Note: the PDK is modified. The flow below ran on ASAP7 with modified .lib files, in which the cells' delays, pin capacitances and power were randomly rescaled. The results are therefore not those of the original ASAP7. The other PDK files (.lef, .gds, wire RC) are unchanged.

`src/rtl/alu_share_ctrl.sv`:
```
// Purpose: round-robin share of one combinational ALU between two valid/ready requesters.
// Latency: accept in cycle N -> result valid in N+2 (N+1+MUL_LAT for mul ctrl 3'b111).
// Backpressure: result held in HOLD until res_ready_i; no new accept until the cycle after.
module alu_share_ctrl #(
    parameter int MUL_LAT = 3
) (
    input  logic        clk_i,
    input  logic        rst_i,
    input  logic        req0_valid_i,
    output logic        req0_ready_o,
    input  logic [31:0] req0_data1_i,
    input  logic [31:0] req0_data2_i,
    input  logic [2:0]  req0_ctrl_i,
    input  logic        req1_valid_i,
    output logic        req1_ready_o,
    input  logic [31:0] req1_data1_i,
    input  logic [31:0] req1_data2_i,
    input  logic [2:0]  req1_ctrl_i,
    output logic [31:0] alu_data1_o,
    output logic [31:0] alu_data2_o,
    output logic [2:0]  alu_ctrl_o,
    input  logic [31:0] alu_data_i,
    output logic        res_valid_o,
    input  logic        res_ready_i,
    output logic [31:0] res_data_o,
    output logic        res_id_o
);

    typedef enum logic [1:0] {IDLE, EXEC, HOLD} state_t;

    // Counter only has to reach MUL_LAT-1; keep at least one bit.
    localparam int          CW       = (MUL_LAT > 1) ? $clog2(MUL_LAT) : 1;
    localparam logic [2:0]  CTRL_MUL = 3'b111;
    localparam logic [CW-1:0] MUL_CNT = CW'(MUL_LAT - 1);

    state_t        state, state_nxt;
    logic          rr;
    logic [CW-1:0] cnt;
    logic [31:0]   op_data1, op_data2;
    logic [2:0]    op_ctrl;
    logic          owner;
    logic [31:0]   res_data;
    logic          res_id;

    logic          grant0, grant1, accept;
    logic [31:0]   win_data1, win_data2;
    logic [2:0]    win_ctrl;

    // Arbitration: a lone valid requester wins; on a tie rr picks (0 -> req0).
    always_comb begin
        grant0    = req0_valid_i & (~req1_valid_i | ~rr);
        grant1    = req1_valid_i & (~req0_valid_i | rr);
        win_data1 = grant1 ? req1_data1_i : req0_data1_i;
        win_data2 = grant1 ? req1_data2_i : req0_data2_i;
        win_ctrl  = grant1 ? req1_ctrl_i  : req0_ctrl_i;
    end

    // State register.
    always_ff @(posedge clk_i) begin
        if (rst_i) state <= IDLE;
        else       state <= state_nxt;
    end

    // Next state, handshake readys and ALU drive.
    always_comb begin
        state_nxt    = state;
        req0_ready_o = 1'b0;
        req1_ready_o = 1'b0;
        accept       = 1'b0;
        alu_data1_o  = '0;
        alu_data2_o  = '0;
        alu_ctrl_o   = '0;
        case (state)
            IDLE: begin
                if (!rst_i) begin
                    req0_ready_o = grant0;
                    req1_ready_o = grant1;
                    accept       = grant0 | grant1;
                end
                if (accept) state_nxt = EXEC;
            end
            EXEC: begin
                alu_data1_o = op_data1;
                alu_data2_o = op_data2;
                alu_ctrl_o  = op_ctrl;
                if (cnt == '0) state_nxt = HOLD;
            end
            HOLD: begin
                alu_data1_o = op_data1;
                alu_data2_o = op_data2;
                alu_ctrl_o  = op_ctrl;
                if (res_ready_i) state_nxt = IDLE;
            end
            default: state_nxt = IDLE;
        endcase
    end

    // Operand latch, rr pointer, hold counter and result capture.
    always_ff @(posedge clk_i) begin
        if (rst_i) begin
            rr       <= 1'b0;
            cnt      <= '0;
            op_data1 <= '0;
            op_data2 <= '0;
            op_ctrl  <= '0;
            owner    <= 1'b0;
            res_data <= '0;
            res_id   <= 1'b0;
        end else begin
            if (accept) begin
                op_data1 <= win_data1;
                op_data2 <= win_data2;
                op_ctrl  <= win_ctrl;
                owner    <= grant1;
                rr       <= ~grant1;
                cnt      <= (win_ctrl == CTRL_MUL) ? MUL_CNT : '0;
            end
            if (state == EXEC) begin
                if (cnt == '0) begin
                    res_data <= alu_data_i;
                    res_id   <= owner;
                end else begin
                    cnt <= cnt - 1'b1;
                end
            end
        end
    end

    // HOLD is exactly the window in which a result is offered.
    assign res_valid_o = (state == HOLD);
    assign res_data_o  = res_data;
    assign res_id_o    = res_id;

endmodule
```
`config.mk`:
```
export PLATFORM = asap7
export DESIGN_NAME = alu_share_ctrl
export DESIGN_NICKNAME = d
export VERILOG_FILES = /design/src/rtl/alu_share_ctrl.sv
export SDC_FILE = /design/constraint.sdc
export NUM_CORES = 1
export LEC_CHECK = 0
export BC_NLDM_LIB_FILES = /design/modified/asap7sc7p5t_AO_RVT_FF_nldm_211120.lib /design/modified/asap7sc7p5t_INVBUF_RVT_FF_nldm_220122.lib /design/modified/asap7sc7p5t_OA_RVT_FF_nldm_211120.lib /design/modified/asap7sc7p5t_SIMPLE_RVT_FF_nldm_211120.lib /design/modified/asap7sc7p5t_SEQ_RVT_FF_nldm_220123.lib
export BUFFER_PORTS_ARGS = -buffer_cell BUFx2_ASAP7_75t_R
export CORE_MARGIN = 3
export CORE_UTILIZATION = 44
export CORNER = BC
export DETAILED_ROUTE_END_ITERATION = 6
export HOLD_SLACK_MARGIN = 12.0
export PLACE_DENSITY = 0.78
export SETUP_SLACK_MARGIN = 40.0
export SYNTH_ARGS = -nofsm -noshare
export SYNTH_HDL_FRONTEND = slang
export SYNTH_SLANG_ARGS = --single-unit
```
`constraint.sdc`:
```
# times in ps, capacitances in fF
create_clock -name clk_i -period 150 [get_ports clk_i]
set_clock_uncertainty 20 [all_clocks]
set_input_delay 45 -clock clk_i [delete_from_list [all_inputs] [get_ports clk_i]]
set_output_delay 45 -clock clk_i [all_outputs]
set_load 1 [all_outputs]
```
`asap7_excerpts/config.mk`:
```
# Excerpt of asap7/config.mk
# A value set with ?= is a default, which the design's own settings replace.
export DONT_USE_CELLS          = *x1p*_ASAP7* *xp*_ASAP7*
export DONT_USE_CELLS          += SDF* ICG*
export IO_PLACER_H             ?= M4
export IO_PLACER_V             ?= M5
export MIN_ROUTING_LAYER       ?= M2
export MIN_CLK_ROUTING_LAYER   ?= M4
export MAX_ROUTING_LAYER       ?= M7
```
`asap7_excerpts/tech.lef`:
```
# Excerpt of asap7/lef/asap7_tech_1x_201209.lef
LAYER M1
  TYPE ROUTING ;
  DIRECTION VERTICAL ;
  PITCH 0.036 ;
  WIDTH 0.018 ;
END M1
LAYER M2
  TYPE ROUTING ;
  DIRECTION HORIZONTAL ;
  WIDTH 0.018 ;
  PITCH 0.045 0.036 ;
END M2
LAYER M3
  TYPE ROUTING ;
  DIRECTION VERTICAL ;
  PITCH 0.036 ;
  WIDTH 0.018 ;
END M3
LAYER M4
  TYPE ROUTING ;
  DIRECTION HORIZONTAL ;
  PITCH 0.048 ;
  WIDTH 0.024 ;
END M4
LAYER M5
  TYPE ROUTING ;
  DIRECTION VERTICAL ;
  PITCH 0.048 ;
  WIDTH 0.024 ;
END M5
LAYER M6
  TYPE ROUTING ;
  DIRECTION HORIZONTAL ;
  PITCH 0.064 ;
  WIDTH 0.032 ;
END M6
LAYER M7
  TYPE ROUTING ;
  DIRECTION VERTICAL ;
  PITCH 0.064 ;
  WIDTH 0.032 ;
  TYPE ROUTING ;
  DIRECTION VERTICAL ;
END M7
# Excerpt of asap7/lef/asap7sc7p5t_28_R_1x_220121a.lef
SITE asap7sc7p5t
  CLASS CORE ;
  SIZE 0.054 BY 0.270 ;
END asap7sc7p5t
```
`asap7_excerpts/setRC.tcl`:
```
# Excerpt of asap7/setRC.tcl
# Resistance in kohm and capacitance in fF, per um of wire. Final timing uses extracted values instead.
set_layer_rc -layer M2 -resistance 4.62311E-02 -capacitance 1.84542E-01
set_layer_rc -layer M3 -resistance 3.63251E-02 -capacitance 1.53955E-01
set_layer_rc -layer M4 -resistance 2.03083E-02 -capacitance 1.89434E-01
set_layer_rc -layer M5 -resistance 1.93005E-02 -capacitance 1.71593E-01
set_layer_rc -layer M6 -resistance 1.18619E-02 -capacitance 1.76146E-01
set_layer_rc -layer M7 -resistance 1.25311E-02 -capacitance 1.47030E-01
set_wire_rc -signal -resistance 3.23151E-02 -capacitance 1.73323E-01
set_wire_rc -clock -resistance 5.13971E-02 -capacitance 1.44549E-01
```
`asap7_excerpts/modified/cells.lib`:
```
/* modified .lib (not the original values) */
/* Excerpt of the modified library that the flow read. It holds, for a selection of cell families,
   the type with the most total area after synthesis of run 1. Some cells of the worst setup path
   after synthesis of run 1 are included. Some of that path's arcs have their delay table, with only
   the index points near the path's slews and loads. The other tables are samples, cut to their
   first index points. Units and nominal conditions, the same in each file, are given once.
   Everything else is left out. */
/* /design/modified/asap7sc7p5t_AO_RVT_FF_nldm_211120.lib (modified) */
library (asap7sc7p5t_AO_RVT_FF_nldm_211120) {
  delay_model : table_lookup;
  capacitive_load_unit (1,ff);
  leakage_power_unit : "1pW";
  time_unit : "1ps";
  voltage_unit : "1V";
  nom_voltage : 0.77;
  lu_table_template (delay_template_7x7_x1) {
    variable_1 : input_net_transition;
    variable_2 : total_output_net_capacitance;
  }
  power_lut_template (power_template_7x7_x1) {
    variable_1 : input_transition_time;
    variable_2 : total_output_net_capacitance;
  }
  cell (AO32x1_ASAP7_75t_R) {
    area : 0.11664;
    leakage_power () {
      value : 138.594;
    }
    pin (Y) {
      direction : output;
      function : "(A1 * A2 * A3) + (B1 * B2)";
      timing () {
        related_pin : "A1";
        timing_sense : positive_unate;
        timing_type : combinational;
        cell_rise (delay_template_7x7_x1) {
          index_1 ("5, 10, 20");
          index_2 ("0.72, 1.44");
          values ( \
            "8.72194, 10.1139", \
            "9.42621, 10.8151", \
            "10.8421, 12.2286" \
          );
        }
      }
      internal_power () {
        related_pin : "B2";
        when : "(!A1 * !A2 * !A3 * B1)";
        rise_power (power_template_7x7_x1) {
          index_1 ("5, 10");
          index_2 ("0.72, 1.44, 2.88");
          values ( \
            "0.119717, 0.124072, 0.129014", \
            "0.11631, 0.120361, 0.125265" \
          );
        }
      }
    }
    pin (A1) {
      direction : input;
      capacitance : 0.49478;
    }
    pin (A2) {
      direction : input;
      capacitance : 0.418066;
    }
    pin (A3) {
      direction : input;
      capacitance : 0.460529;
    }
    pin (B1) {
      direction : input;
      capacitance : 0.432459;
    }
    pin (B2) {
      direction : input;
      capacitance : 0.394349;
    }
  }
}
/* /design/modified/asap7sc7p5t_INVBUF_RVT_FF_nldm_220122.lib (modified) */
library (asap7sc7p5t_INVBUF_RVT_FF_nldm_211120) {
  lu_table_template (delay_template_7x7_x1) {
    variable_1 : input_net_transition;
    variable_2 : total_output_net_capacitance;
  }
  cell (BUFx2_ASAP7_75t_R) {
    area : 0.0729;
    leakage_power () {
      value : 145.254;
    }
    pin (Y) {
      direction : output;
      function : "A";
    }
    pin (A) {
      direction : input;
      capacitance : 0.484715;
    }
  }
  cell (BUFx3_ASAP7_75t_R) {
    area : 0.08748;
    pin (Y) {
      direction : output;
      function : "A";
      timing () {
        related_pin : "A";
        timing_sense : positive_unate;
        timing_type : combinational;
        cell_rise (delay_template_7x7_x1) {
          index_1 ("5, 10, 20, 40");
          index_2 ("2.88, 5.76, 11.52");
          values ( \
            "6.90076, 8.40762, 11.1713", \
            "7.68435, 9.18549, 11.9452", \
            "9.0974, 10.6051, 13.3424", \
            "10.9868, 12.5115, 15.2968" \
          );
        }
        cell_fall (delay_template_7x7_x1) {
          index_1 ("5, 10, 20");
          index_2 ("5.76, 11.52");
          values ( \
            "8.58109, 11.0759", \
            "9.41741, 11.9132", \
            "11.0219, 13.5244" \
          );
        }
      }
    }
    pin (A) {
      direction : input;
      capacitance : 0.582551;
    }
  }
  cell (BUFx4f_ASAP7_75t_R) {
    area : 0.11664;
    pin (Y) {
      direction : output;
      function : "A";
      timing () {
        related_pin : "A";
        timing_sense : positive_unate;
        timing_type : combinational;
        cell_rise (delay_template_7x7_x1) {
          index_1 ("5, 10, 20");
          index_2 ("2.88, 5.76");
          values ( \
            "6.4181, 7.63116", \
            "7.21542, 8.40892", \
            "8.58702, 9.7838" \
          );
        }
      }
    }
    pin (A) {
      direction : input;
      capacitance : 0.915558;
    }
  }
  cell (INVx1_ASAP7_75t_R) {
    area : 0.04374;
    leakage_power () {
      value : 68.1679;
    }
    pin (Y) {
      direction : output;
      function : "!A";
    }
    pin (A) {
      direction : input;
      capacitance : 0.731576;
    }
  }
  cell (INVx3_ASAP7_75t_R) {
    area : 0.0729;
    pin (Y) {
      direction : output;
      function : "!A";
      timing () {
        related_pin : "A";
        timing_sense : negative_unate;
        timing_type : combinational;
        cell_rise (delay_template_7x7_x1) {
          index_1 ("5, 10");
          index_2 ("2.88, 5.76, 11.52");
          values ( \
            "4.46435, 6.50875, 10.5562", \
            "5.72269, 7.86315, 11.9709" \
          );
        }
      }
    }
    pin (A) {
      direction : input;
      capacitance : 2.09661;
    }
  }
}
/* /design/modified/asap7sc7p5t_OA_RVT_FF_nldm_211120.lib (modified) */
library (asap7sc7p5t_OA_RVT_FF_nldm_211120) {
  lu_table_template (delay_template_7x7_x1) {
    variable_1 : input_net_transition;
    variable_2 : total_output_net_capacitance;
  }
  cell (OA21x2_ASAP7_75t_R) {
    area : 0.10206;
    leakage_power () {
      value : 300.718;
    }
    pin (Y) {
      direction : output;
      function : "(A1 * B) + (A2 * B)";
      timing () {
        related_pin : "A1";
        timing_sense : positive_unate;
        timing_type : combinational;
        cell_rise (delay_template_7x7_x1) {
          index_1 ("5, 10, 20");
          index_2 ("1.44, 2.88, 5.76");
          values ( \
            "9.78366, 11.3666, 14.0782", \
            "10.6979, 12.2812, 14.9906", \
            "12.4506, 14.0176, 16.7215" \
          );
        }
      }
    }
    pin (A1) {
      direction : input;
      capacitance : 0.537971;
    }
    pin (A2) {
      direction : input;
      capacitance : 0.564186;
    }
    pin (B) {
      direction : input;
      capacitance : 0.553599;
    }
  }
}
/* /design/modified/asap7sc7p5t_SIMPLE_RVT_FF_nldm_211120.lib (modified) */
library (asap7sc7p5t_SIMPLE_RVT_FF_nldm_250407) {
  lu_table_template (delay_template_7x7) {
    variable_1 : input_net_transition;
    variable_2 : total_output_net_capacitance;
  }
  power_lut_template (power_template_7x7) {
    variable_1 : input_transition_time;
    variable_2 : total_output_net_capacitance;
  }
  cell (AND3x1_ASAP7_75t_R) {
    area : 0.08748;
    cell_leakage_power : 95.4338;
    leakage_power () {
      value : 95.4338;
    }
    pin (Y) {
      direction : output;
      function : "(A * B * C)";
    }
    pin (A) {
      direction : input;
      capacitance : 0.463859;
    }
    pin (B) {
      direction : input;
      capacitance : 0.434837;
    }
    pin (C) {
      direction : input;
      capacitance : 0.458246;
    }
  }
  cell (AND5x1_ASAP7_75t_R) {
    area : 0.11664;
    pin (Y) {
      direction : output;
      function : "(A * B * C * D * E)";
      timing () {
        related_pin : "D";
        timing_sense : positive_unate;
        timing_type : combinational;
        cell_rise (delay_template_7x7) {
          index_1 ("5, 10, 20");
          index_2 ("5.76, 11.52");
          values ( \
            "24.4635, 33.5365", \
            "24.8991, 33.981", \
            "25.6538, 34.7241" \
          );
        }
      }
    }
    pin (A) {
      direction : input;
      capacitance : 0.401705;
    }
    pin (B) {
      direction : input;
      capacitance : 0.369938;
    }
    pin (C) {
      direction : input;
      capacitance : 0.368934;
    }
    pin (D) {
      direction : input;
      capacitance : 0.368706;
    }
    pin (E) {
      direction : input;
      capacitance : 0.397888;
    }
  }
  cell (NAND2x1_ASAP7_75t_R) {
    area : 0.08748;
    cell_leakage_power : 153.348;
    leakage_power () {
      value : 153.348;
    }
    pin (Y) {
      direction : output;
      function : "(!A) + (!B)";
      timing () {
        related_pin : "A";
        timing_sense : negative_unate;
        timing_type : combinational;
        cell_rise (delay_template_7x7) {
          index_1 ("5, 10, 20");
          index_2 ("0.72, 1.44");
          values ( \
            "5.9713, 7.51304", \
            "7.23336, 8.78431", \
            "9.46661, 11.312" \
          );
        }
      }
    }
    pin (A) {
      direction : input;
      capacitance : 0.981872;
    }
    pin (B) {
      direction : input;
      capacitance : 0.9833;
    }
  }
  cell (NOR2x1_ASAP7_75t_R) {
    area : 0.08748;
    cell_leakage_power : 65.5982;
    leakage_power () {
      value : 65.5982;
    }
    pin (Y) {
      direction : output;
      function : "(!A * !B)";
      timing () {
        related_pin : "A";
        timing_sense : negative_unate;
        timing_type : combinational;
        cell_rise (delay_template_7x7) {
          index_1 ("5, 10, 20");
          index_2 ("0.72, 1.44, 2.88");
          values ( \
            "4.25595, 5.44087, 7.75843", \
            "5.02041, 6.24315, 8.57231", \
            "6.00528, 7.46313, 10.0512" \
          );
        }
      }
      internal_power () {
        related_pin : "B";
        rise_power (power_template_7x7) {
          index_1 ("5, 10, 20");
          index_2 ("0.72, 1.44, 2.88");
          values ( \
            "0.611916, 0.626057, 0.637431", \
            "0.596193, 0.607921, 0.623376", \
            "0.593415, 0.599365, 0.609222" \
          );
        }
      }
    }
    pin (A) {
      direction : input;
      capacitance : 0.795291;
    }
    pin (B) {
      direction : input;
      capacitance : 0.806059;
    }
  }
  cell (OR2x2_ASAP7_75t_R) {
    area : 0.08748;
    cell_leakage_power : 153.791;
    leakage_power () {
      value : 153.791;
    }
    pin (Y) {
      direction : output;
      function : "(A) + (B)";
      timing () {
        related_pin : "A";
        timing_sense : positive_unate;
        timing_type : combinational;
        cell_rise (delay_template_7x7) {
          index_1 ("5, 10");
          index_2 ("1.44, 2.88, 5.76");
          values ( \
            "11.7126, 13.644, 17.0487", \
            "12.9924, 14.9188, 18.3298" \
          );
        }
      }
    }
    pin (A) {
      direction : input;
      capacitance : 0.476519;
    }
    pin (B) {
      direction : input;
      capacitance : 0.474795;
    }
  }
  cell (XNOR2x2_ASAP7_75t_R) {
    area : 0.16038;
    cell_leakage_power : 254.702;
    leakage_power () {
      value : 254.702;
    }
    pin (Y) {
      direction : output;
      function : "(A * B) + (!A * !B)";
      timing () {
        related_pin : "A";
        timing_sense : non_unate;
        timing_type : combinational;
        cell_rise (delay_template_7x7) {
          index_1 ("5, 10");
          index_2 ("1.44, 2.88");
          values ( \
            "20.1132, 22.3126", \
            "21.234, 23.4386" \
          );
        }
      }
    }
    pin (A) {
      direction : input;
      capacitance : 0.800858;
    }
    pin (B) {
      direction : input;
      capacitance : 0.750612;
    }
  }
}
/* /design/modified/asap7sc7p5t_SEQ_RVT_FF_nldm_220123.lib (modified) */
library (asap7sc7p5t_SEQ_RVT_FF_nldm_220123) {
  lu_table_template (delay_template_7x7) {
    variable_1 : input_net_transition;
    variable_2 : total_output_net_capacitance;
  }
  power_lut_template (passive_power_template_7x1) {
    variable_1 : input_transition_time;
  }
  cell (DFFHQNx1_ASAP7_75t_R) {
    area : 0.2916;
    leakage_power () {
      value : 176.317;
    }
    pin (QN) {
      direction : output;
      function : "IQN";
      timing () {
        related_pin : "CLK";
        timing_sense : non_unate;
        timing_type : rising_edge;
        cell_rise (delay_template_7x7) {
          index_1 ("5, 10, 20");
          index_2 ("0.72, 1.44, 2.88");
          values ( \
            "23.966, 26.3312, 30.1984", \
            "25.0827, 27.4197, 31.2913", \
            "26.9031, 29.2697, 33.1362" \
          );
        }
      }
    }
    pin (CLK) {
      direction : input;
      capacitance : 0.365407;
      internal_power () {
        when : "(!D * !QN)";
        fall_power (passive_power_template_7x1) {
          index_1 ("5, 10");
          values ( \
            "0.649645, 0.644401" \
          );
        }
      }
    }
    pin (D) {
      direction : input;
      capacitance : 0.434945;
    }
    ff (IQN,IQNN) {
      clocked_on : "CLK";
      next_state : "!D";
    }
  }
}
```
# results with the modified .lib
Word-level counts from Yosys, hierarchy flattened:

Cells that the tools add are included.

* $add $sub $neg: 1
* multiply operators: 0
* divide/modulo/power cells: 0
* magnitude comparators: 0
* equal/unequal tests: 6
* shift-type cells: 0
* mux-type cells: 21
* bitwise gates (word level): 9
* reductions and logical operators: 5

Operator list (count)
* $mux W32: 4
* $mux W2: 7
* $mux W1: 7
* $mux W3: 2
* $pmux W2 S3: 1
* $logic_not A2 Y1: 2
* $ne A2 B2 Y1 const B: 2
* $not A1 Y1: 4
* $eq A3 B3 Y1 const B: 1
* $or A1 B1 Y1: 3
* $reduce_and A3 Y1: 1
* $and A1 B1 Y1: 2
* $eq A2 B1 Y1 const B: 1
* $eq A2 B2 Y1 const B: 1
* $ne A2 B1 Y1 const B: 1
* $reduce_and A2 Y1: 1
* $reduce_or A2 Y1: 1
* $sub A2 B1 Y2 const B: 1

* register bits: 106
* latch bits: 0
* bits in writable memories: 0
* memory bits (read-only): 0
* logic and storage cells: 51
* memories: 0

Logic depth before layout (Yosys ltp):

Gate-level depths: netlist of run 1.

* depth after elaboration: 10
* depth in mapped cells: 7
* depth with buffers taken out: 4

Least setup slack after synthesis of run 1:

Ideal clock, no wire load.

* path kind: input-to-output
* from: input rst_i
* to: output req1_ready_o
* arrival: 94.8 ps
* setup slack: -9.8 ps
* cell stages on the path: 5
* buffers on the path: 3
* cells stage by stage: BUFx3 -> INVx3 -> AND5x1 -> BUFx3 -> BUFx4f

* cells in the longest elaborated chain, start to end: 2

Ends and longest elaborated chain
* from (decl): RTL line 8 `input logic rst_i,`
* $mux W1: RTL line 75 `if (!rst_i) begin`
* $mux W1: RTL line 73 `case (state)`
* to (decl): RTL line 15 `output logic req1_ready_o,`

No other way between the ends.

Worst setup path in the final report of run 1:

* from: register state[1]
* to: output alu_data2_o[12]

* cells in the longest elaborated chain, start to end: 3
* elaborated cells between the ends (all ways): 4
* those cells by class: eq/ne (2); mux (1); reduce/logical (1)

Ends and longest elaborated chain
* from (decl): RTL line 36 `state_t state, state_nxt;`
* from (signal assigned): RTL line 61 `else state <= state_nxt;`
* $eq A2 B2 Y1 / $eq A2 B1 Y1 (equally long branches): RTL line 73
* $reduce_or A2 Y1 (no source line) *
* $mux W32 *: RTL line 73
* to (decl): RTL line 20 `output logic [31:0] alu_data2_o,`

Every way passes the cells marked *; elsewhere a longest branch is shown, timed or not.

The excerpt's cells in the synthesized netlist of run 1:

Instances and area
* DFFHQNx1: count 106, area 30.910 µm²
* NOR2x1: count 130, area 11.372 µm²
* AO32x1: count 62, area 7.232 µm²
* OA21x2: count 63, area 6.430 µm²
* BUFx2: count 51, area 3.718 µm²
* OR2x2: count 33, area 2.887 µm²
* INVx1: count 44, area 1.925 µm²
* BUFx3: count 14, area 1.225 µm²
* AND3x1: count 4, area 0.350 µm²
* NAND2x1: count 3, area 0.262 µm²
* BUFx4f: count 2, area 0.233 µm²
* XNOR2x2: count 1, area 0.160 µm²
* INVx3: count 2, area 0.146 µm²
* AND5x1: count 1, area 0.117 µm²
* other types (12): count 78, area 9.783 µm²
* all cells: count 594, area 76.749 µm²

Cell delays on the worst setup path before layout of run 1:

Ideal clock, no wire load.

* path kind: input-to-output
* input arrival: 45.0 ps

Arc by arc
* BUFx3: timing arc A -> Y, edges fall -> fall, input slew 0.0 ps, fanout 6, output load 6.40 fF, cell delay 8.0 ps, arrival at the output 53.0 ps
* INVx3: timing arc A -> Y, edges fall -> rise, input slew 7.2 ps, fanout 10, output load 4.38 fF, cell delay 6.1 ps, arrival at the output 59.1 ps
* AND5x1: timing arc D -> Y, edges rise -> rise, input slew 8.5 ps, fanout 4, output load 2.04 fF, cell delay 18.9 ps, arrival at the output 78.0 ps
* BUFx3: timing arc A -> Y, edges rise -> rise, input slew 11.4 ps, fanout 10, output load 4.91 fF, cell delay 8.9 ps, arrival at the output 87.0 ps
* BUFx4f: timing arc A -> Y, edges rise -> rise, input slew 6.8 ps, fanout 10, output load 5.64 fF, cell delay 7.9 ps, arrival at the output 94.8 ps

* arrival: 94.8 ps
* data required time: 85.0 ps
* setup slack: -9.8 ps

# results with the modified .lib
==> metrics.cfg, run 1 <==
[run_status]
status = finished, violations left
violations = setup timing

[die]
die_y_um = 19.2
io_pins = 274
die_area_sq_um = 369
coreArea_sq_um = 171
dieWidth_um = 19.2
start_util_pct = 44.9
rows = 48

[timing]
layout_min_cycle_time_ps = 179
setup_violations = 70
setup_slack_ps = -28.9
period_share_pct = 119
hold_viol = 0
rsz0062_at_grt = yes
worst_pin_slew_ps = 102
fmax_mhz = 5590
slew_violations = 0
slew_headroom_pct = 68.2
hold_slack_ps = 12.0

[worst_hold_path]
hold_path_class = register to register

[synthesis]
syn_nets = 765
yosysSeqAreaShare_pct = 40.3
syn_area_sq_um = 76.7
ys_warn_count = 1
ys_ff_latch = 106
async_flop_share_pct = 0
synth_area_per_cell_sq_um = 0.129
synth_cell_types = 26
synthCells = 594
synth_flop_cell = DFFHQNx1

[clock_tree]
cts_buffers = 9
cts_buffer_depth = 2
cts_tree = built
clkSinkCount = 106
cts.htree.levels = 3
clk_pin_slew_ps = 11
cts_root_buf = BUFx4
clock_latency_ps = 24

[detailed_routing]
drt_iter0_drc = 169
first_pass_iters = 4
wl_per_cell_um = 2.63
wirelength_um = 2710
ant_nets = 0
num_vias = 7028
drcViolationCount = 0
detail_route.vias_per_cell = 6.82

[power]
vdd_drop_max_v = 0.00685
leakagePower_nw = 124
powerDensity_nw_per_um2 = 24700

[global_route]
grt_use_total_pct = 8.10
gr-total-overflow = 0
grt_pass1_wl_um = 3650
grt_pass1_vias = 6356
grt_max_degree = 98

[critical_path]
end_kind = primary output
critPathKind = register to primary output
critPathArrivalTime_ps = 114
crit_path_max_incr_delay_ps = 29
slowest_stage = DFFHQNx2
cp_common_cell = BUFx6f
cp_cell_sequence = XNOR2x2, BUFx3, BUFx6f, BUFx6f, NOR2x1, BUFx2
cp_max_fo = 11
worstSetupStartpointType = register
required_ps = 85

[finish]
drive_gt1_share_pct = 63.2
nets = 1101
syn2layout_area_growth_pct = 45.3
antennaDiodeCount = 0

[place]
numPortBuffers = 273
post-place-ws_ps = -0.519
gp_congestion = 0.575
dp_hpwl_um = 1990

[run]
drv_cap = 0

## registers in the layout (all words and copies together) (netlist names)
register / count
owner: 1
rr: 1
cnt: 2
op_ctrl: 3
state: 2
res_id_o: 1
op_data2: 32
res_data_o: 32
op_data1: 32
## what timing repair did
item	4_1_cts	5_1_grt
gates resized for setup	101	59
endpoints found under the setup margin	206	208
pin swaps	25	59
hold endpoints to repair	9	27
hold buffers	14	27
setup buffers	24	25
cloned	6	5
## final cells by class
| type | count | area [sq um] |
|---|---|---|
| Timing Repair Buffer | 412 | 36.9 |
| Sequential cell | 106 | 30.9 |
| Clock inverter | 5 | 0.408 |
| Multi-Input combinational cell | 355 | 37.1 |
| Inverter | 46 | 2.16 |
| Clock buffer | 11 | 1.21 |
| Fill cell | 807 | 59.2 |
| Tap cell | 96 | 2.80 |
## power breakdown
| group | switching, mW | internal [mW] |
|---|---|---|
| clock | 0.311 | 0.271 |
| sequential | 0.0510 | 1.08 |
| combinational | 0.344 | 0.701 |
| total | 0.706 | 2.05 |
## critical path: cells and delay by family, from the launching register on
kind / cells / cell delay, ps
buf+inv: 4 / 27
xor+xnor: 1 / 25
flops: 1 / 29
simple gates: 1 / 5
## metrics by stage
stage / total power [mW] / utilization (%) / cells / TNS (ps) / instance area [sq um]
floorplan: 1.77 / - / 594 / 0 / 79.3
global placement: 1.92 / 56.4 / 914 / -0.339 / 96.3
detailed placement: 1.92 / 56.4 / 914 / -0.519 / 96.3
CTS: 2.63 / 61.1 / 974 / -1610 / 104
global route: 2.83 / 65.3 / 1031 / -1990 / 112
finish: 2.76 / 65.3 / 1031 / -1716 / 112
## path summary, 6_finish.rpt
| check | endpoint | from | depth (start not counted) | slack (ps) |
|---|---|---|---|---|
| hold / removal | owner | owner | 2 | 12 |
| hold reg to reg | owner | owner | 2 | 12 |
| setup reg to reg | res_data_o[3] | state[1] | 11 | 2 |
| setup / recovery | alu_data2_o[12] | state[1] | 6 | -29 |
## logic make-up after synthesis
| group | after synthesis | share of synthesized area [%] |
|---|---|---|
| and+or+nand+nor | 181 | 20.8 |
| buffers and inverters | 133 | 13.2 |
| DFF | 106 | 40.3 |
| xor gates and xnor gates | 1 | 0.209 |
| AOI/OAI and AO/OA | 173 | 25.5 |
## cell usage in the layout (no fill, tap or decap), types with 2 or more instances in the layout
cell type  count
AO21x1         5
BUFx4          9
BUFx10         2
BUFx2        260
BUFx12f       11
AO32x1        62
AND2x4         3
OR3x1          2
NOR2x2        15
NAND2x2        2
OA21x2        63
BUFx4f         3
BUFx3         98
AND3x1         3
INVx3          2
INVx1         43
AO222x2        4
OA211x2       34
OR2x2         33
AND4x1         3
AOI211x1       2
DFFHQNx1     105
AOI21x1        2
NOR2x1       115
INVx4          3
BUFx6f        39
## synthesized netlist by cell type (3+ instances only)
library cell	instances	area share [%]
OA21x2	63	8.4
AND4x1	3	0.40
AND3x1	4	0.46
DFFHQNx1	106	40
BUFx6f	20	3.8
NAND2x1	3	0.34
NOR2x1	130	15
OA211x2	34	5.2
AO32x1	62	9.4
BUFx2	51	4.8
INVx1	44	2.5
AO21x1	5	0.57
OR2x2	33	3.8
BUFx3	14	1.6
AND2x2	3	0.34
AO222x2	4	0.91
## metal layers
metal  GRT usage (%)  wire [um]
M7                 0          0
M4              7.30        499
M5              6.20        336
M3              13.1       1060
M2              14.2        817
M6                 0          0
(Power assumes the default switching activity.)
==> inputs of run 2 (changes only) <==
--- a/config.mk
+++ b/config.mk
@@ -7,7 +7,6 @@
 export LEC_CHECK = 0
 export BC_NLDM_LIB_FILES = /design/modified/asap7sc7p5t_AO_RVT_FF_nldm_211120.lib /design/modified/asap7sc7p5t_INVBUF_RVT_FF_nldm_220122.lib /design/modified/asap7sc7p5t_OA_RVT_FF_nldm_211120.lib /design/modified/asap7sc7p5t_SIMPLE_RVT_FF_nldm_211120.lib /design/modified/asap7sc7p5t_SEQ_RVT_FF_nldm_220123.lib
 export BUFFER_PORTS_ARGS = -buffer_cell BUFx2_ASAP7_75t_R
-export CORE_MARGIN = 3
 export CORE_UTILIZATION = 44
 export CORNER = BC
 export DETAILED_ROUTE_END_ITERATION = 6
# results with the modified .lib
==> run 2 against run 1 <==
Against the previous run: the flow still finishes with violations (setup timing); flip-flop and latch count did not move; total power shrank 2.8%; critical endpoint is now alu_data1_o[10]; first-iteration DRC count grew 2.4%; hold slack improved by 0.47 ps; sequential share of layout area grew 0.80 points; critical path type unchanged; combinational power fell by 5%.
==> metrics.cfg, run 2 (same netlist as run 1, synthesis figures left out) <==
[run_status]
status = finished, violations left
violations = setup timing

[clock_tree]
cts_tree = built
clkSinkCount = 106  ; unchanged
cts.htree.levels = 3  ; unchanged
clock_latency_ps = 23  ; about the same
cts_root_buf = BUFx4
cts_buffers = 9  ; unchanged
cts_buffer_depth = 2  ; unchanged
clk_pin_slew_ps = 10  ; about the same

[timing]
setup_violations = 69  ; -1.4%
worst_pin_slew_ps = 84.3  ; -17.4 ps
layout_min_cycle_time_ps = 175  ; -3.73 ps
period_share_pct = 117  ; -2.5 points
setup_slack_ps = -25.2  ; +3.73 ps
hold_viol = 0  ; unchanged
slew_headroom_pct = 73.7  ; +5.4 points
rsz0062_at_grt = yes
fmax_mhz = 5710  ; +2.1%
slew_violations = 0  ; unchanged

[critical_path]
slowest_stage = DFFHQNx2
worstSetupStartpointType = register
required_ps = 85  ; about the same
worst-r2r-setup-slack_ps = 18  ; +16 ps
critPathKind = register to primary output
critPathArrivalTime_ps = 110  ; -4 ps
end_kind = primary output
crit_path_max_incr_delay_ps = 29  ; about the same
cp_cell_sequence = XNOR2x2, BUFx6f, BUFx3, NOR2x1, BUFx2
cp_max_fo = 8  ; -3

[run]
drv_cap = 0  ; unchanged

[detailed_routing]
wl_m2_um = 740  ; -9.4%
num_vias = 6738  ; -4.1%
route.m4.wl_um = 287  ; -42%
drt_iter0_drc = 173  ; +2.4%
ant_nets = 0  ; unchanged
wl_per_cell_um = 2.11  ; -20%
drcViolationCount = 0  ; unchanged
first_pass_iters = 4  ; unchanged
dr_wl_m3_um = 920  ; -13%
wirelength_um = 2100  ; -22%
detail_route.vias_per_cell = 6.77  ; -0.76%

[global_route]
grt_pass1_vias = 6355  ; -0.016%
grt_use_total_pct = 10.3  ; +2.2 points
grt_max_degree = 62  ; -37%
grt_pass1_wl_um = 3060  ; -16%
gr-total-overflow = 0  ; unchanged

[die]
die_y_um = 15.2  ; -21%
rows = 48  ; unchanged
coreArea_sq_um = 171  ; unchanged
die_area_sq_um = 231  ; -37%
start_util_pct = 44.9  ; unchanged
io_pins = 274  ; unchanged
dieWidth_um = 15.2  ; -21%

[finish]
antennaDiodeCount = 0  ; unchanged
drive_gt1_share_pct = 63.2  ; about the same
mostFrequentLayoutCells = BUFx2, DFFHQNx1, NOR2x1
nFillCells = 895  ; +11%
syn2layout_area_growth_pct = 41.2
stdcell_count = 996  ; -3.4%
nets = 1066  ; -3.2%
fin_area_sq_um = 108  ; -2.8%
final_common_cell = BUFx2

[power]
vdd_drop_max_v = 0.00710  ; +3.7%
powerDensity_nw_per_um2 = 24700  ; about the same
leakagePower_nw = 117  ; -5.4%

[place]
placed_cell_area_sq_um = 96.7  ; +0.42%
numPortBuffers = 273  ; unchanged
place_inst = 918  ; +0.44%
gp_congestion = 0.570  ; -0.77%
dp_hpwl_um = 1480  ; -26%

[worst_hold_path]
hold_path_class = register to register

-- run 2: changes by cell type in the layout (fill, tap and decap cells not counted), sizes merged --
cell / before / now
BUF: 423 / 388
-- run 2: path summary, 6_finish.rpt --
check / start / end / depth (start not counted)
max: state[1] / alu_data1_o[10] / 5
min: op_data1[20] / op_data1[20] / 2
max reg2reg: state[0] / res_data_o[31] / 7
min reg2reg: op_data1[20] / op_data1[20] / 2
-- run 2: cell type report --
cell class / count / area [sq um] / area share, %
Inverter: 46 / 2.16 / 1.99
Timing Repair Buffer: 377 / 33.2 / 30.6
Sequential cell: 106 / 30.9 / 28.5
Tap cell: 96 / 2.80 / 2.58
Clock buffer: 11 / 1.14 / 1.05
Clock inverter: 5 / 0.365 / 0.336
Multi-Input combinational cell: 355 / 37.8 / 34.9
-- run 2: what timing repair did --
| action | CTS | global route |
|---|---|---|
| cloned | 0 | 8 |
| setup buffers | 18 | 18 |
| hold buffers | 17 | 1 |
| pin swaps | 4 | 28 |
| endpoints found under the hold margin | 10 | 1 |
| gates resized for setup | 92 | 47 |
| setup endpoints to repair | 207 | 207 |
-- run 2: power by group --
group          switching [mW]  total (mW)  internal (mW)
registers              0.0529        1.13           1.08
clock network           0.296       0.545          0.249
logic                   0.338        1.00          0.663
-- run 2: routing by layer --
layer	GRT usage, %	vias up	share of wire [%]
M1	-	2618	-
M2	21.9	3397	35
M3	18.8	547	44
M4	5.31	176	14
M5	4.97	0	7.3
M6	0	0	0
M7	0	-	0
-- run 2: worst max-delay path, delay by kind of cell (launching register included) --
kind,cells,cell delay (ps)
flops,1,29
xor+xnor,1,27
buf+inv,3,23
simple gates,1,4
-- run 2: through the flow --
| stage | hold slack [ps] | power [mW] | util (%) | setup TNS, ps | setup WS [ps] |
|---|---|---|---|---|---|
| floorplan | 4.77 | 1.77 | - | 0 | 0.952 |
| global placement | 5.58 | 1.93 | 56.6 | -1.01 | -1.01 |
| detailed placement | 5.97 | 1.93 | 56.6 | -1.02 | -1.02 |
| CTS | 12.1 | 2.59 | 60.9 | -1580 | -24.9 |
| global route | 12.0 | 2.75 | 63.5 | -1816 | -28.6 |
| finish | 12.5 | 2.68 | 63.5 | -1560 | -25.2 |
==> inputs of run 3 (changes only) <==
--- a/config.mk
+++ b/config.mk
@@ -5,13 +5,14 @@
 export SDC_FILE = /design/constraint.sdc
 export NUM_CORES = 1
 export LEC_CHECK = 0
+export ABC_AREA = 1
 export BC_NLDM_LIB_FILES = /design/modified/asap7sc7p5t_AO_RVT_FF_nldm_211120.lib /design/modified/asap7sc7p5t_INVBUF_RVT_FF_nldm_220122.lib /design/modified/asap7sc7p5t_OA_RVT_FF_nldm_211120.lib /design/modified/asap7sc7p5t_SIMPLE_RVT_FF_nldm_211120.lib /design/modified/asap7sc7p5t_SEQ_RVT_FF_nldm_220123.lib
 export BUFFER_PORTS_ARGS = -buffer_cell BUFx2_ASAP7_75t_R
-export CORE_UTILIZATION = 44
+export CORE_UTILIZATION = 45
 export CORNER = BC
 export DETAILED_ROUTE_END_ITERATION = 6
 export HOLD_SLACK_MARGIN = 12.0
-export PLACE_DENSITY = 0.78
+export PLACE_DENSITY = 0.79
 export SETUP_SLACK_MARGIN = 40.0
 export SYNTH_ARGS = -nofsm -noshare
 export SYNTH_HDL_FRONTEND = slang
# results with the modified .lib
==> run 3 against run 2 <==
Against the previous run: the run still ends with setup timing unresolved; combinational power up 57%; synthesized cell count is 8.9% higher; utilization up 17 points; wire length rose by 41%; sequential power about the same; via count grew 26%; worst setup slack improved by 5.5 ps; maximum frequency grew 3.2%; largest power group is now combinational cells; register-to-register slack about the same; final cell count rose by 33%; total power rose by 28%; clock power up 28%.
==> metrics.cfg, run 3 <==
[clock_tree]
clkSinkCount = 106  ; unchanged
cts_tree = built
clk_pin_slew_ps = 11  ; about the same
clock_latency_ps = 24  ; about the same
cts_root_buf = BUFx4
cts.htree.levels = 3  ; unchanged
cts_buffer_depth = 2  ; unchanged
cts_buffers = 9  ; unchanged

[power]
leakagePower_nw = 166  ; +41%
powerDensity_nw_per_um2 = 24000  ; -2.8%
vdd_drop_max_v = 0.00980  ; +38%

[synthesis]
synth_top_cell_by_area = DFFHQNx1
synthTopCellsByCount = DFFHQNx1, NAND2x1, NOR2x1
async_flop_share_pct = 0  ; unchanged
syn_area_sq_um = 81.8  ; +6.6%
syn_nets = 818  ; +6.9%
synth.area.top_cells = DFFHQNx1, AOI21x1, NAND2x1
ys_warn_count = 1  ; unchanged
synthCells = 647  ; +8.9%
synth_area_per_cell_sq_um = 0.126  ; -2.2%
synth_most_common_cell = DFFHQNx1
synthDominantCellAreaShare_pct = 37.8  ; -2.5 points
synth_flop_cell = DFFHQNx1
ys_ff_latch = 106  ; unchanged
synth_cell_types = 24  ; -7.7%
yosysSeqAreaShare_pct = 37.8  ; -2.5 points

[place]
gp_congestion = 0.560  ; -1.8%
post-place-ws_ps = -0.932  ; +0.0923 ps
numPortBuffers = 273  ; unchanged
place_inst = 1019  ; +11%
placed_cell_area_sq_um = 110  ; +14%
dp_hpwl_um = 1680  ; +14%

[critical_path]
worst-r2r-setup-slack_ps = 16  ; about the same
cp_max_fo = 7  ; -1
critPathArrivalTime_ps = 105  ; -6 ps
critPathKind = register to primary output
worstSetupStartpointType = register
end_kind = primary output
required_ps = 85  ; about the same

[detailed_routing]
ant_nets = 0  ; unchanged
route.m4.wl_um = 334  ; +16%
wirelength_um = 2960  ; +41%
wl_per_cell_um = 2.23  ; +5.6%
dr_wl_m3_um = 1540  ; +67%
wl_m2_um = 918  ; +24%
num_vias = 8515  ; +26%
first_pass_iters = 4  ; unchanged
drcViolationCount = 0  ; unchanged
detail_route.vias_per_cell = 6.42  ; -5.1%
drt_iter0_drc = 104  ; -40%

[run_status]
violations = setup timing
status = finished, violations left

[global_route]
grt_pass1_wl_um = 4150  ; +36%
grt_use_total_pct = 13.6  ; +3.3 points
grt_pass1_vias = 7980  ; +26%
gr-total-overflow = 0  ; unchanged
grt_max_degree = 53  ; -15%

[worst_hold_path]
hold_path_class = register to register

[die]
coreArea_sq_um = 178  ; +4.2%
die_y_um = 15.5  ; +1.8%
dieWidth_um = 15.5  ; +1.8%
start_util_pct = 46.0  ; +1.0 points
io_pins = 274  ; unchanged
rows = 49  ; +2.1%
die_area_sq_um = 240  ; +3.6%

[timing]
worst_pin_slew_ps = 109  ; +24.2 ps
slew_headroom_pct = 66.1  ; -7.6 points
tns_ps = -1150  ; +409 ps
slew_violations = 0  ; unchanged
period_share_pct = 113  ; -3.7 points
hold_viol = 0  ; unchanged
rsz0062_at_grt = yes
layout_min_cycle_time_ps = 170  ; -5.51 ps
setup_violations = 69  ; unchanged
setup_slack_ps = -19.7  ; +5.51 ps
fmax_mhz = 5890  ; +3.2%

[finish]
final_common_cell = BUFx2
mostFrequentLayoutCells = BUFx2, BUFx3, DFFHQNx1
nets = 1395  ; +31%
fin_area_sq_um = 143  ; +32%
nFillCells = 643  ; -28%
syn2layout_area_growth_pct = 74.9
utilization_pct = 80.4  ; +17 points
antennaDiodeCount = 0  ; unchanged
stdcell_count = 1327  ; +33%
drive_gt1_share_pct = 68.1  ; +4.9 points

[run]
drv_cap = 0  ; unchanged

-- run 3: cell count changes after synthesis, sizes merged, moves of 23 or more --
cell	delta
NAND2	+80
AOI21	+68
AO32	-62
NOR2	-53
AOI22	+42
BUF	-38
INV	+34
OA211	-34
AO21	+23
-- run 3: worst paths after layout --
| kind | from | to | depth (start not counted) |
|---|---|---|---|
| max reg2reg | state[0] | op_data2[20] | 11 |
| min reg2reg | op_data1[22] | op_data1[22] | 3 |
| max | state[1] | alu_data2_o[4] | 7 |
| min | op_data1[22] | op_data1[22] | 3 |
-- run 3: final cells by class --
cell class              count  area [sq um]  area share [%]
clock buffers              12          1.65            1.15
clock inverters             4         0.321           0.224
inverters                  80          3.91            2.73
multi-input cells         414          48.4            33.9
flip-flops and latches    106          30.9            21.6
well taps                  98          2.86            2.00
repair buffers            606          54.1            37.8
repair inverters            7         0.831           0.581
-- run 3: stage by stage --
| stage | total power [mW] | hold slack [ps] |
|---|---|---|
| after detailed placement | 2.17 | 3.14 |
| after global routing | 3.50 | 11.4 |
| after floorplan | 1.92 | 2.26 |
| after global placement | 2.16 | 2.83 |
| after CTS | 3.27 | 12.0 |
| final | 3.43 | 12.6 |
-- run 3: report_power, final --
part,internal [mW],switching [mW]
clock,0.381,0.318
combinational,0.999,0.576
sequential,1.09,0.0676
-- run 3: cells by family (layout without fill, tap and decap cells) --
family	after synthesis	in the layout	share of synthesized area, %
compound gates	214	214	30.1
simple gates	198	200	21.6
buf+inv	129	709	10.4
flops	106	106	37.8
-- run 3: critical path: stages (launching register included) --
cell	delay, ps
DFFHQNx1	27
INVx1	10
NOR2x2	6
NOR2x2	7
BUFx6f	8
BUFx12f	7
NOR2x2	4
BUFx3	6
-- run 3: timing repair --
action	CTS	global route
hold buffers	187	25
setup buffers	29	31
gates resized for setup	198	34
cloned	16	4
endpoints found under the setup margin	207	208
hold endpoints to repair	80	25
pin swaps	96	35
-- run 3: per-layer routing --
layer / part of all wire (%) / track usage, % / vias up
M1: - / - / 3232
M2: 31 / 28.2 / 4432
M3: 52 / 27.9 / 683
M4: 11 / 4.17 / 168
M5: 5.7 / 5.75 / 0
M6: 0 / 0 / 0
M7: 0 / 0 / -
